**src/rtl/mem_arbiter_pkg.sv**
```systemverilog
// Shared types and constants for the byte-wide memory bus arbiter.
// Build option: MEM_ARB_LSB_PRIORITY_EN selects fixed LSB priority instead of round-robin.
package mem_arbiter_pkg;

  localparam int unsigned ADDR_W = 32;
  localparam int unsigned DATA_W = 32;
  localparam int unsigned BYTE_W = 8;
  localparam int unsigned CNT_W  = 3;

  typedef enum logic [1:0] {
    ST_IDLE  = 2'd0,
    ST_READ  = 2'd1,
    ST_WRITE = 2'd2
  } state_e;

  localparam logic [1:0] SIZE_B = 2'd0;
  localparam logic [1:0] SIZE_H = 2'd1;
  localparam logic [1:0] SIZE_W = 2'd2;

  // Upper address bits that mark the UART I/O window.
  localparam logic [1:0] IO_ADDR_HI = 2'b11;

  // Latched request being sequenced onto the bus.
  typedef struct packed {
    logic [ADDR_W-1:0] addr;
    logic [DATA_W-1:0] wdata;
    logic [1:0]        size;
    logic              is_lsb;
  } req_t;

  // Byte count for a size code; the illegal code 3 is treated as a word.
  function automatic logic [CNT_W-1:0] size_bytes(input logic [1:0] size);
    case (size)
      SIZE_B:  size_bytes = CNT_W'(1);
      SIZE_H:  size_bytes = CNT_W'(2);
      default: size_bytes = CNT_W'(4);
    endcase
  endfunction

endpackage

```
**src/rtl/mem_arb_rr_pick.sv**
```systemverilog
// Two-way requester selector between ICache and LSB.
// Build option: MEM_ARB_LSB_PRIORITY_EN turns it into fixed LSB-first priority.
module mem_arb_rr_pick
  import mem_arbiter_pkg::*;
(
  input  logic ic_req_i,
  input  logic lsb_req_i,
`ifndef MEM_ARB_LSB_PRIORITY_EN
  input  logic last_lsb_i,
`endif
  output logic gnt_ic_o_c,
  output logic gnt_lsb_o_c
);

`ifdef MEM_ARB_LSB_PRIORITY_EN
  // LSB always wins a tie.
  always_comb begin
    gnt_lsb_o_c = lsb_req_i;
    gnt_ic_o_c  = ic_req_i && !lsb_req_i;
  end
`else
  // On a tie the requester not granted last time wins.
  always_comb begin
    gnt_lsb_o_c = lsb_req_i && (!ic_req_i || !last_lsb_i);
    gnt_ic_o_c  = ic_req_i && (!lsb_req_i || last_lsb_i);
  end
`endif

endmodule

```
**src/rtl/mem_arbiter.sv**
```systemverilog
// Arbitrates ICache fetches and LSB loads/stores onto the byte-wide memory bus,
// sequencing per-byte cycles and reassembling read data little-endian.
// Build option: MEM_ARB_LSB_PRIORITY_EN gives LSB fixed priority over ICache.
module mem_arbiter
  import mem_arbiter_pkg::*;
(
  input  logic        clk,
  input  logic        rst,
  input  logic        rdy,
  input  logic [7:0]  mem_din,
  output logic [7:0]  mem_dout,
  output logic [31:0] mem_a,
  output logic        mem_wr,
  input  logic        io_buffer_full,
  input  logic        clear,
  input  logic        ic_valid,
  input  logic [31:0] ic_addr,
  output logic        ic_done,
  output logic [31:0] ic_data,
  input  logic        lsb_valid,
  input  logic        lsb_wr,
  input  logic [31:0] lsb_addr,
  input  logic [31:0] lsb_wdata,
  input  logic [1:0]  lsb_size,
  output logic        lsb_done,
  output logic [31:0] lsb_rdata
);

  state_e            state_q, state_d;
  req_t              req_q, req_d;
  logic [CNT_W-1:0]  cap_q, cap_d;
  logic [DATA_W-1:0] data_q, data_d;
  logic              issued_q, issued_d;
  logic              ic_done_q, ic_done_d;
  logic              lsb_done_q, lsb_done_d;
  logic [DATA_W-1:0] ic_data_q, ic_data_d;
  logic [DATA_W-1:0] lsb_rdata_q, lsb_rdata_d;

  logic              gnt_ic, gnt_lsb;
  logic              can_grant;
  logic [CNT_W-1:0]  nbytes;
  logic [CNT_W-1:0]  rd_idx;
  logic              io_stall;

  assign nbytes    = size_bytes(req_q.size);
  // Byte currently addressed: one past the last captured byte while a capture is in flight.
  assign rd_idx    = cap_q + CNT_W'(issued_q);
  assign io_stall  = (req_q.addr[17:16] == IO_ADDR_HI) && io_buffer_full;
  assign can_grant = (state_q == ST_IDLE) && !ic_done_q && !lsb_done_q && !clear;

`ifdef MEM_ARB_LSB_PRIORITY_EN
  mem_arb_rr_pick u_pick (
    .ic_req_i    (ic_valid),
    .lsb_req_i   (lsb_valid),
    .gnt_ic_o_c  (gnt_ic),
    .gnt_lsb_o_c (gnt_lsb)
  );
`else
  logic rr_lsb_q, rr_lsb_d;

  mem_arb_rr_pick u_pick (
    .ic_req_i    (ic_valid),
    .lsb_req_i   (lsb_valid),
    .last_lsb_i  (rr_lsb_q),
    .gnt_ic_o_c  (gnt_ic),
    .gnt_lsb_o_c (gnt_lsb)
  );

  // Remember who was granted last; reset favours LSB on the first tie.
  always_comb begin
    rr_lsb_d = rr_lsb_q;
    if (can_grant && (gnt_ic || gnt_lsb)) rr_lsb_d = gnt_lsb;
  end

  // Round-robin pointer register.
  always_ff @(posedge clk or negedge rst) begin
    if (!rst)     rr_lsb_q <= 1'b0;
    else if (rdy) rr_lsb_q <= rr_lsb_d;
  end
`endif

  // Next-state and completion logic.
  always_comb begin
    state_d     = state_q;
    req_d       = req_q;
    cap_d       = cap_q;
    data_d      = data_q;
    issued_d    = 1'b0;
    ic_done_d   = 1'b0;
    lsb_done_d  = 1'b0;
    ic_data_d   = ic_data_q;
    lsb_rdata_d = lsb_rdata_q;

    case (state_q)
      ST_IDLE: begin
        if (can_grant && (gnt_ic || gnt_lsb)) begin
          req_d.is_lsb = gnt_lsb;
          req_d.addr   = gnt_lsb ? lsb_addr : ic_addr;
          req_d.size   = gnt_lsb ? lsb_size : SIZE_W;
          req_d.wdata  = gnt_lsb ? lsb_wdata : '0;
          cap_d        = '0;
          data_d       = '0;
          state_d      = (gnt_lsb && lsb_wr) ? ST_WRITE : ST_READ;
        end
      end
      ST_READ: begin
        if (clear) begin
          state_d = ST_IDLE;
        end else begin
          if (issued_q) begin
            data_d[{cap_q[1:0], 3'b000} +: BYTE_W] = mem_din;
            cap_d = cap_q + CNT_W'(1);
            if (cap_q == nbytes - CNT_W'(1)) begin
              state_d = ST_IDLE;
              if (req_q.is_lsb) begin
                lsb_done_d  = 1'b1;
                lsb_rdata_d = data_d;
              end else begin
                ic_done_d = 1'b1;
                ic_data_d = data_d;
              end
            end
          end
          issued_d = (rd_idx < nbytes);
        end
      end
      ST_WRITE: begin
        if (!io_stall) begin
          cap_d = cap_q + CNT_W'(1);
          if (cap_q == nbytes - CNT_W'(1)) begin
            state_d    = ST_IDLE;
            lsb_done_d = 1'b1;
          end
        end
      end
      default: state_d = ST_IDLE;
    endcase
  end

  // Main registers; everything freezes while rdy is low.
  always_ff @(posedge clk or negedge rst) begin
    if (!rst) begin
      state_q     <= ST_IDLE;
      req_q       <= '0;
      cap_q       <= '0;
      data_q      <= '0;
      ic_done_q   <= 1'b0;
      lsb_done_q  <= 1'b0;
      ic_data_q   <= '0;
      lsb_rdata_q <= '0;
    end else if (rdy) begin
      state_q     <= state_d;
      req_q       <= req_d;
      cap_q       <= cap_d;
      data_q      <= data_d;
      ic_done_q   <= ic_done_d;
      lsb_done_q  <= lsb_done_d;
      ic_data_q   <= ic_data_d;
      lsb_rdata_q <= lsb_rdata_d;
    end
  end

  // Address issued with rdy high; a rdy-low cycle drops the pending capture so it is re-driven.
  always_ff @(posedge clk or negedge rst) begin
    if (!rst) issued_q <= 1'b0;
    else      issued_q <= rdy && issued_d;
  end

  // Bus pin drive from the current state.
  always_comb begin
    mem_a    = '0;
    mem_wr   = 1'b0;
    mem_dout = '0;
    case (state_q)
      ST_READ: begin
        if (rd_idx < nbytes) mem_a = req_q.addr + ADDR_W'(rd_idx);
      end
      ST_WRITE: begin
        mem_a    = req_q.addr + ADDR_W'(cap_q);
        mem_dout = req_q.wdata[{cap_q[1:0], 3'b000} +: BYTE_W];
        mem_wr   = rdy && !io_stall;
      end
      default: ;
    endcase
  end

  assign ic_done   = ic_done_q;
  assign ic_data   = ic_data_q;
  assign lsb_done  = lsb_done_q;
  assign lsb_rdata = lsb_rdata_q;

endmodule

```
**config.mk**
```make
export PLATFORM = ihp-sg13g2
export DESIGN_NAME = mem_arbiter
export DESIGN_NICKNAME = d
export VERILOG_FILES = /design/src/rtl/mem_arbiter_pkg.sv /design/src/rtl/mem_arb_rr_pick.sv /design/src/rtl/mem_arbiter.sv
export SDC_FILE = /design/constraint.sdc
export NUM_CORES = 1
export LEC_CHECK = 0
export ABC_AREA = 0
export BUFFER_PORTS_ARGS = -buffer_cell sg13g2_buf_2
export CORE_MARGIN = 22
export CORE_UTILIZATION = 50
export DETAILED_ROUTE_END_ITERATION = 7
export HOLD_SLACK_MARGIN = 0.08
export PLACE_DENSITY = 0.74
export SLEW_MARGIN = 20
export SYNTH_ARGS = -nofsm -noshare
export SYNTH_HDL_FRONTEND = slang
export SYNTH_SLANG_ARGS = --single-unit
```
**constraint.sdc**
```tcl
create_clock -name clk -period 2.31 [get_ports clk]
set_input_delay 0.462 -clock clk [delete_from_list [all_inputs] [get_ports clk]]
set_output_delay 0.462 -clock clk [all_outputs]
set_load 0.05 [all_outputs]
```
==> flow_summary.yaml, run 1 <==
place:
  dp_hpwl_um: 31200
  port_buffers: 220
  place_congestion: 0.581
  dpl_cell_area_mm2: 0.0194
floorplan:
  start_util_pct: 50.4
  taps: 0
  dieHeight_um: 231
  die-area_mm2: 0.0531
  chipWidth_um: 231
  num_rows: 49
  ios: 221
  coreArea_mm2: 0.0345
timing:
  skew_ns: 0.0119
  fin_hold_ws_ns: 0.269
  clock.fmax_mhz: 420
  rsz0062_at_grt: "true"
  drv_fanout: 1
  setup_viol: 10
  worstMarginPinSlew_ns: 0.584
  report.final.slew_viol_count: 0
  fin_crit_ns: 2.38
  fin_ws_ns: -0.0715
  slew_headroom_pct: 76.7
  timing.final.crit_share_pct: 103
  hold_violations: 0
pwr:
  power_frac_clock_pct: 23.2
  pwr-share-comb_pct: 37.5
  power_switching_mw: 4.21
  power_frac_seq_pct: 39.3
  leakage_nw: 945
  intPower_mw: 8.89
  sw_frac_of_total_pct: 32.1
  peakVddDrop_mv: 8.47
  power_density_mw_per_mm2: 597
finish:
  nets: 1493
  layout_commonest_cell: "buf_2"
  final_area_mm2: 0.0220
  drive_gt1_share_pct: 26.2
  diodes: 0
  mostFrequentLayoutCells: "buf_2 (227), dfrbpq_1 (161), buf_1 (140)"
  syn_to_final_growth_pct: 26.2
clock_tree:
  cts_tree: "done"
  clk_latency_ns: 0.37
  cts_buffer_depth: 3
  cts_buffers: 49
  ctsHoldBuffers: 0
  htreeDepth: 5
  clockRootBuffer: "buf_8"
  clkSinkCount: 171
  path_clk_slew_ns: 0.03
route:
  drc: 0
  wirelength_um: 42000
  postRouteAntennaNets: 0
  route.vias.total: 8908
  dr.pass1.iters: 4
  via_per_inst: 6.42
  routedWlPerCell_um: 30.2
  initialDrtViolationCount: 590
worst_setup_path:
  worstSetupEndpointType: "output port"
  required_ns: 1.85
  worstPathArrival_ns: 1.92
  critPathLaunchType: "flip-flop"
  r2r_cells: 8
  crit_chain: "nand4_1 -> buf_1 -> nor4_2 -> and3_1 -> o21ai_1 -> buf_2 -> a221oi_1 -> o21ai_1 -> buf_4"
  worst-path-stages: 9
  worst_path_largest_cell_delay_ns: 0.28
  critical_path.most_common_cell: "o21ai_1"
  path_delay_family: "simple AND/OR/NAND/NOR gates"
  critPathBufInv: 3
  crit_type: "flip-flop to output port"
  cpMaxStageDelayCell: "nor4_2"
  crit_fanout: 5
status:
  violations: "fanout limit, setup timing"
  status: "complete, but fails checks"
global_route:
  track_usage_pct: 9.78
  grt_overflow_total: 0
  grt_max_degree: 17
  first_global_vias: 8852
  antenna_found_initial: 0
  grt_pass1_wl_um: 61000
worst_hold_path:
  hp-class: "input pin to flip-flop"
  whs_path_depth: 3
job:
  maxCapViolations: 0
synth:
  synth_top_area_share_pct: 48.2
  syn-num-nets: 1125
  yosysTopAreaCell: "dfrbpq_1"
  synth_cell_types: 37
  synthesis.area_mm2: 0.0174
  ys_warn_count: 1
  synthTopCellsByArea: "dfrbpq_1 (48%), mux2_1 (13%), o21ai_1 (4.8%)"
  ys_seq_elements: 171
  post_synth.cell_area_avg_um2: 17.2
  netlist_instances: 1011
  ys_seq_area_share_pct: 48.2
[registers in the layout, summed over array words and instances, names as in the netlist]
name       flops
ic_data       32
lsb_done       1
lsb_rdata     32
data_q        32
cap_q          3
issued_q       1
state_q        2
rr_lsb_q       1
ic_done        1
req_q         66
[logic make-up (layout without fill, tap and decap cells)]
logic type / after synthesis / after routing / synth area share [%]
and+or+nand+nor: 323 / 323 / 16.5
AOI/OAI and AO/OA: 223 / 223 / 12.7
DFF: 171 / 171 / 48.2
buffers and inverters: 156 / 533 / 7.48
muxes: 132 / 132 / 14.7
xor gates and xnor gates: 6 / 6 / 0.501
[worst paths after layout]
kind / start / to / slack (ns)
setup / recovery: req_q[46] / mem_a[23] / -0.07
hold / removal: lsb_wdata[8] / req_q[11] / 0.27
setup reg to reg: cap_q[1] / ic_data[28] / 0.29
hold reg to reg: req_q[18] / req_q[18] / 0.28
max in group asynchronous: rst / ic_data[17] / 1.19
min in group asynchronous: rst / ic_data[25] / 0.38
[layout make-up]
type	instances	area (um^2)
clock buffer	49	1500
clock inverter	11	59.9
fill	1713	12500
inverter	62	341
multi-input combinational	684	7780
sequential	171	8400
timing repair buffer	411	3880
[synthesized netlist by cell type]
master	count
o21ai_1	92
a21o_1	9
buf_1	48
nor2_2	3
nor4_2	4
mux4_1	8
nor2_1	51
and4_2	1
and3_1	10
xor2_1	2
or2_1	9
buf_8	6
nand2_1	110
nand2_2	6
dfrbpq_1	171
a21oi_2	3
inv_1	61
nand3b_1	2
and2_1	16
nand3_1	31
or4_1	7
nor4_1	8
xnor2_1	4
nand4_1	16
a21oi_1	64
or3_1	2
nor3_1	7
a221oi_1	10
buf_2	20
a22oi_1	45
inv_2	1
nand2b_1	10
nor2b_1	26
buf_4	20
nor3_2	1
mux2_1	124
and4_1	3
[tightest hold or removal path, cell delays in order]
cell and delay [ns]:
buf_2 0.06, nand2_1 0.03, o21ai_1 0.05
[what timing repair did]
action,CTS,global route
setup buffers,28,39
resized for setup,22,79
pin swaps,16,35
endpoints found under the setup margin,31,39
[per-layer routing]
metal,wire length [um],vias to the layer above,track usage [%]
Metal3,18300,349,15.6
Metal2,21500,4137,24.3
Metal1,-,4415,-
Metal5,37,-,0
Metal4,2110,7,0.204
[power groups by stage]
stage	registers, mW	logic (mW)	clock network [mW]
global placement	5.16	4.08	0
detailed placement	5.17	4.12	0
CTS	5.13	4.30	3.07
global route	5.20	5.25	3.20
finish	5.15	4.92	3.04
floorplan	5.00	3.19	0
[per-stage QoR]
step | power, mW | util (%) | setup slack [ns] | std cells | setup TNS [ns]
floorplan | 8.19 | - | 0.314 | 1011 | 0
global placement | 9.23 | 56.1 | 0.224 | 1262 | 0
detailed placement | 9.28 | 56.1 | 0.169 | 1262 | 0
CTS | 12.5 | 61.6 | 0.00163 | 1350 | 0
global route | 13.6 | 63.7 | -0.183 | 1388 | -3.12
finish | 13.1 | 63.7 | -0.0715 | 1388 | -0.336
Power figures use the tool's default switching activity.
==> run 2, diff against run 1 <==
--- a/config.mk
+++ b/config.mk
@@ -9,6 +9,7 @@
 export BUFFER_PORTS_ARGS = -buffer_cell sg13g2_buf_2
 export CORE_MARGIN = 22
 export CORE_UTILIZATION = 50
+export CTS_BUF_LIST = sg13g2_buf_4
 export DETAILED_ROUTE_END_ITERATION = 7
 export HOLD_SLACK_MARGIN = 0.08
 export PLACE_DENSITY = 0.74
==> run 2 against run 1 <==
Against the previous run:
- the flow still finishes with violations (fanout limit, setup timing)
- wire length up 0.88%
- clock skew up 0.0055 ns
- cell count up 1.5%
- die area unchanged
- clock power down 49%
- core utilization down 1.2 points
- sequential cell count unchanged
- global-route usage about the same
==> flow_summary.yaml, run 2 (synthesis results as in run 1) <==
status:
  status: "complete, but fails checks"
  violations: "fanout limit, setup timing"
floorplan:
  die-area_mm2: 0.0531
  taps: 0
  chipWidth_um: 231
  coreArea_mm2: 0.0345
  num_rows: 49
  start_util_pct: 50.4
  ios: 221
  dieHeight_um: 231
route:
  route.vias.total: 8947
  wirelength_um: 42300
  drc: 0
  postRouteAntennaNets: 0
  via_per_inst: 6.35
  initialDrtViolationCount: 519
  dr.pass1.iters: 5
  routedWlPerCell_um: 30.0
timing:
  skew_ns: 0.0174
  report.final.slew_viol_count: 0
  worstMarginPinSlew_ns: 0.601
  fin_crit_ns: 2.37
  timing.final.crit_share_pct: 103
  drv_fanout: 1
  fin_ws_ns: -0.0594
  tns_ns: -0.632
  slew_headroom_pct: 76.0
  hold_violations: 0
  fin_hold_ws_ns: 0.236
  clock.fmax_mhz: 422
  setup_viol: 23
  rsz0062_at_grt: "true"
global_route:
  grt_pass1_wl_um: 61200
  first_global_vias: 8850
  antenna_found_initial: 0
  grt_max_degree: 17
  grt_overflow_total: 0
  track_usage_pct: 9.82
place:
  place_congestion: 0.581
  dp_hpwl_um: 31200
  dp.cells: 1262
  dpl_cell_area_mm2: 0.0194
  pre_cts_ws_ns: 0.169
  port_buffers: 220
clock_tree:
  cts_tree: "done"
  cts_buffer_depth: 3
  ctsHoldBuffers: 0
  htreeDepth: 5
  clockRootBuffer: "buf_4"
  clkSinkCount: 171
  path_clk_slew_ns: 0.06
  cts_buffers: 49
  clk_latency_ns: 0.40
finish:
  nets: 1514
  drive_gt1_share_pct: 27.4
  mostFrequentLayoutCells: "buf_2 (224), dfrbpq_1 (162), buf_1 (159)"
  post-route-util_pct: 62.5
  diodes: 0
  layout_commonest_cell: "buf_2"
  largest_reg_flops: 66
  final_area_mm2: 0.0215
  layout.cells.non_filler: 1409
  syn_to_final_growth_pct: 23.9
  largest_register: "req_q"
  fillers: 1757
pwr:
  leakage_nw: 949
  power_density_mw_per_mm2: 551
  peakVddDrop_mv: 11.0
  total_power_mw: 11.9
worst_setup_path:
  critical_path.most_common_cell: "buf_8"
  worst_path_largest_cell_delay_ns: 0.22
  worstPathArrival_ns: 1.91
  critPathBufInv: 5
  crit_chain: "buf_8 -> and3_1 -> nor2_2 -> a221oi_1 -> buf_2 -> buf_8 -> a22oi_1 -> buf_8 -> nand2b_1 -> o21ai_1 -> buf_4"
  worstSetupEndpointType: "output port"
  cpMaxStageDelayCell: "dfrbpq_2"
  required_ns: 1.85
  crit_fanout: 7
  critPathLaunchType: "flip-flop"
  path_delay_family: "buffers and inverters"
  crit_type: "flip-flop to output port"
worst_hold_path:
  hp-class: "input pin to flip-flop"
job:
  maxCapViolations: 0
run 2: timing repair:
item,in CTS,in global routing
setup endpoints to repair,39,40
setup buffers,44,47
pin swaps,25,55
gates resized for setup,39,96
hold endpoints to repair,0,0
run 2: power by group:
| part | internal, mW | total (mW) | switching (mW) |
|---|---|---|---|
| registers | 4.79 | 5.13 | 0.346 |
| logic | 2.21 | 5.20 | 2.99 |
| clock network | 0.790 | 1.54 | 0.752 |
run 2: final timing paths:
kind	from	endpoint	slack (ns)	cells past startpoint
max	cap_q[1]	mem_a[8]	-0.06	11
min	lsb_wdata[8]	req_q[11]	0.24	3
max reg2reg	cap_q[1]	ic_data[28]	0.25	8
min reg2reg	req_q[18]	req_q[18]	0.28	2
max in group asynchronous	rst	ic_data[20]	1.22	4
min in group asynchronous	rst	data_q[4]	0.35	1
run 2: layout make-up:
class                      count  area [um^2]  share of cell area, %
clock buffer                  49          711                   3.30
multi-input combinational    684         7880                   36.6
timing repair buffer         432         4160                   19.3
sequential                   171         8390                   39.0
inverter                      62          341                   1.58
clock inverter                11         59.9                  0.278
run 2: worst register-to-register path, stage delays in order (launching register included):
cell,delay (ns)
dfrbpq_2,0.22
buf_8,0.09
buf_1,0.17
nand3_1,0.12
a21oi_1,0.24
nand2_1,0.10
nor2_1,0.48
buf_1,0.32
mux2_1,0.21
run 2: layer usage:
layer   vias to the layer above  wire, um  global-route usage (%)  share of wire (%)
Metal1                     4445         -                       -                  -
Metal2                     4136     21300                    24.5                 50
Metal3                      356     18500                    15.5                 44
Metal4                       10      2490                   0.221                5.9
Metal5                        -        45                       0               0.11
==> run 3, diff against run 2 <==
--- a/config.mk
+++ b/config.mk
@@ -8,12 +8,11 @@
 export ABC_AREA = 0
 export BUFFER_PORTS_ARGS = -buffer_cell sg13g2_buf_2
 export CORE_MARGIN = 22
-export CORE_UTILIZATION = 50
+export CORE_UTILIZATION = 39
 export CTS_BUF_LIST = sg13g2_buf_4
 export DETAILED_ROUTE_END_ITERATION = 7
 export HOLD_SLACK_MARGIN = 0.08
-export PLACE_DENSITY = 0.74
-export SLEW_MARGIN = 20
+export PLACE_DENSITY = 0.6
 export SYNTH_ARGS = -nofsm -noshare
 export SYNTH_HDL_FRONTEND = slang
 export SYNTH_SLANG_ARGS = --single-unit
==> run 3 against run 2 <==
Against the previous run:
- the flow still finishes with violations (fanout limit, setup timing)
- clock-buffer cell count did not move
- fmax rose by 1.2%
- worst hold slack improved by 0.0051 ns
- sequential power barely moved
- critical path depth fell by 2
- setup slack improved by 0.029 ns
- sequential cell count did not move
- first-iteration DRC count fell by 24%
- largest cell class unchanged
==> flow_summary.yaml, run 3 (synthesis results as in run 1) <==
worst_setup_path:
  crit_chain: "nand3_1 -> buf_1 -> or2_1 -> nor4_2 -> buf_1 -> and2_2 -> a21oi_1 -> a22oi_1 -> buf_8"
  crit_fanout: 5
  worstPathArrival_ns: 1.88
  critPathBufInv: 3
  path_delay_family: "simple AND/OR/NAND/NOR gates"
  required_ns: 1.85
  crit_type: "flip-flop to output port"
  critical_path.most_common_cell: "buf_1"
  cpMaxStageDelayCell: "dfrbpq_2"
  worstSetupEndpointType: "output port"
  critPathLaunchType: "flip-flop"
  worst_path_largest_cell_delay_ns: 0.21
floorplan:
  coreArea_mm2: 0.0438
  die-area_mm2: 0.0651
  chipWidth_um: 255
  dieHeight_um: 255
  taps: 0
  num_rows: 55
  start_util_pct: 39.7
  ios: 221
finish:
  syn_to_final_growth_pct: 22.7
  drive_gt1_share_pct: 26.9
  layout_commonest_cell: "buf_2"
  post-route-util_pct: 48.7
  nets: 1506
  multi_input_area_mm2: 0.00783
  largest_register: "req_q"
  diodes: 0
  final_area_mm2: 0.0213
  mostFrequentLayoutCells: "buf_2 (227), dfrbpq_1 (157), buf_1 (155)"
  fillers: 2596
  layout.area.seq_mm2: 0.00840
  largest_reg_flops: 66
worst_hold_path:
  hp-class: "input pin to flip-flop"
global_route:
  track_usage_pct: 8.27
  grt_pass1_wl_um: 62200
  grt_overflow_total: 0
  antenna_found_initial: 0
  grt_max_degree: 17
  first_global_vias: 8843
timing:
  skew_ns: 0.0154
  drv_fanout: 1
  fin_crit_ns: 2.34
  worstMarginPinSlew_ns: 0.427
  tns_ns: -0.104
  rsz0062_at_grt: "true"
  fin_hold_ws_ns: 0.241
  timing.final.crit_share_pct: 101
  setup_viol: 7
  clock.fmax_mhz: 427
  slew_headroom_pct: 83.0
  report.final.slew_viol_count: 0
  hold_violations: 0
  fin_ws_ns: -0.0307
route:
  dr.pass1.iters: 4
  routedWlPerCell_um: 30.2
  via_per_inst: 6.07
  wirelength_um: 42200
  route.vias.total: 8509
  postRouteAntennaNets: 0
  drc: 0
  initialDrtViolationCount: 393
place:
  place_congestion: 0.582
  port_buffers: 220
  dpl_cell_area_mm2: 0.0194
  dp_hpwl_um: 32400
pwr:
  power_density_mw_per_mm2: 548
  peakVddDrop_mv: 8.79
  total_power_mw: 11.7
  leakage_nw: 1520
clock_tree:
  cts_buffer_depth: 3
  clkSinkCount: 171
  htreeDepth: 5
  cts_buffers: 49
  clockRootBuffer: "buf_4"
  path_clk_slew_ns: 0.05
  cts_tree: "done"
  clk_latency_ns: 0.39
job:
  maxCapViolations: 0
status:
  status: "complete, but fails checks"
  violations: "fanout limit, setup timing"
[run 3: changes by cell type in the layout (fill, tap and decap cells not counted), moves of 2 or more]
cell,previous run,this run
dfrbpq_2,9,14
dfrbpq_1,162,157
buf_2,224,227
buf_8,29,23
buf_1,159,155
and2_1,15,13
a21oi_1,48,57
a21oi_2,19,10
and2_2,1,3
[run 3: where the power goes]
part           total (mW)  switching, mW  internal, mW
Clock                1.56          0.770         0.791
Sequential           5.12          0.330          4.79
Combinational        5.01           2.92          2.09
Total                11.7           4.02          7.67
[run 3: per-stage QoR]
step	cells	worst slack, ns
global placement	1259	0.243
global route	1401	-0.176
finish	1401	-0.0307
floorplan	1011	0.314
CTS	1354	-0.0210
detailed placement	1259	0.195
[run 3: path summary, 6_finish.rpt]
check                           cells after the start  slack (ns)           end    startpoint
worst max-delay path                                9       -0.03     mem_a[22]     req_q[43]
worst min-delay path                                3        0.24      req_q[7]  lsb_wdata[4]
worst max register to register                      9        0.49    ic_data[5]      cap_q[1]
worst min register to register                      2        0.29     req_q[33]     req_q[33]
max in group asynchronous                           4        1.28  lsb_rdata[5]           rst
min in group asynchronous                           2        0.49     req_q[44]           rst
[run 3: layout make-up]
cell class              count  area share (%)
repair buffers            424            18.7
multi-input cells         684            36.7
clock buffers              49            3.33
clock inverters            11           0.280
flip-flops and latches    171            39.4
inverters                  62            1.60
[run 3: tightest hold or removal path, cell delays in order]
cell and delay, ns:
buf_2 0.06, nand2_1 0.03, o21ai_1 0.05
[run 3: routing by layer]
metal | global-route usage, % | routed length, um | vias up
Metal1 | - | - | 4421
Metal3 | 14.3 | 20300 | 200
Metal5 | 0 | 0 | -
Metal2 | 19.1 | 20800 | 3888
Metal4 | 0.0940 | 1190 | 0
[run 3: what timing repair did]
item / CTS / global route
resized for setup: 36 / 83
setup buffers: 35 / 47
setup endpoints to repair: 30 / 30
hold buffers: 0 / 0
pin swaps: 20 / 48
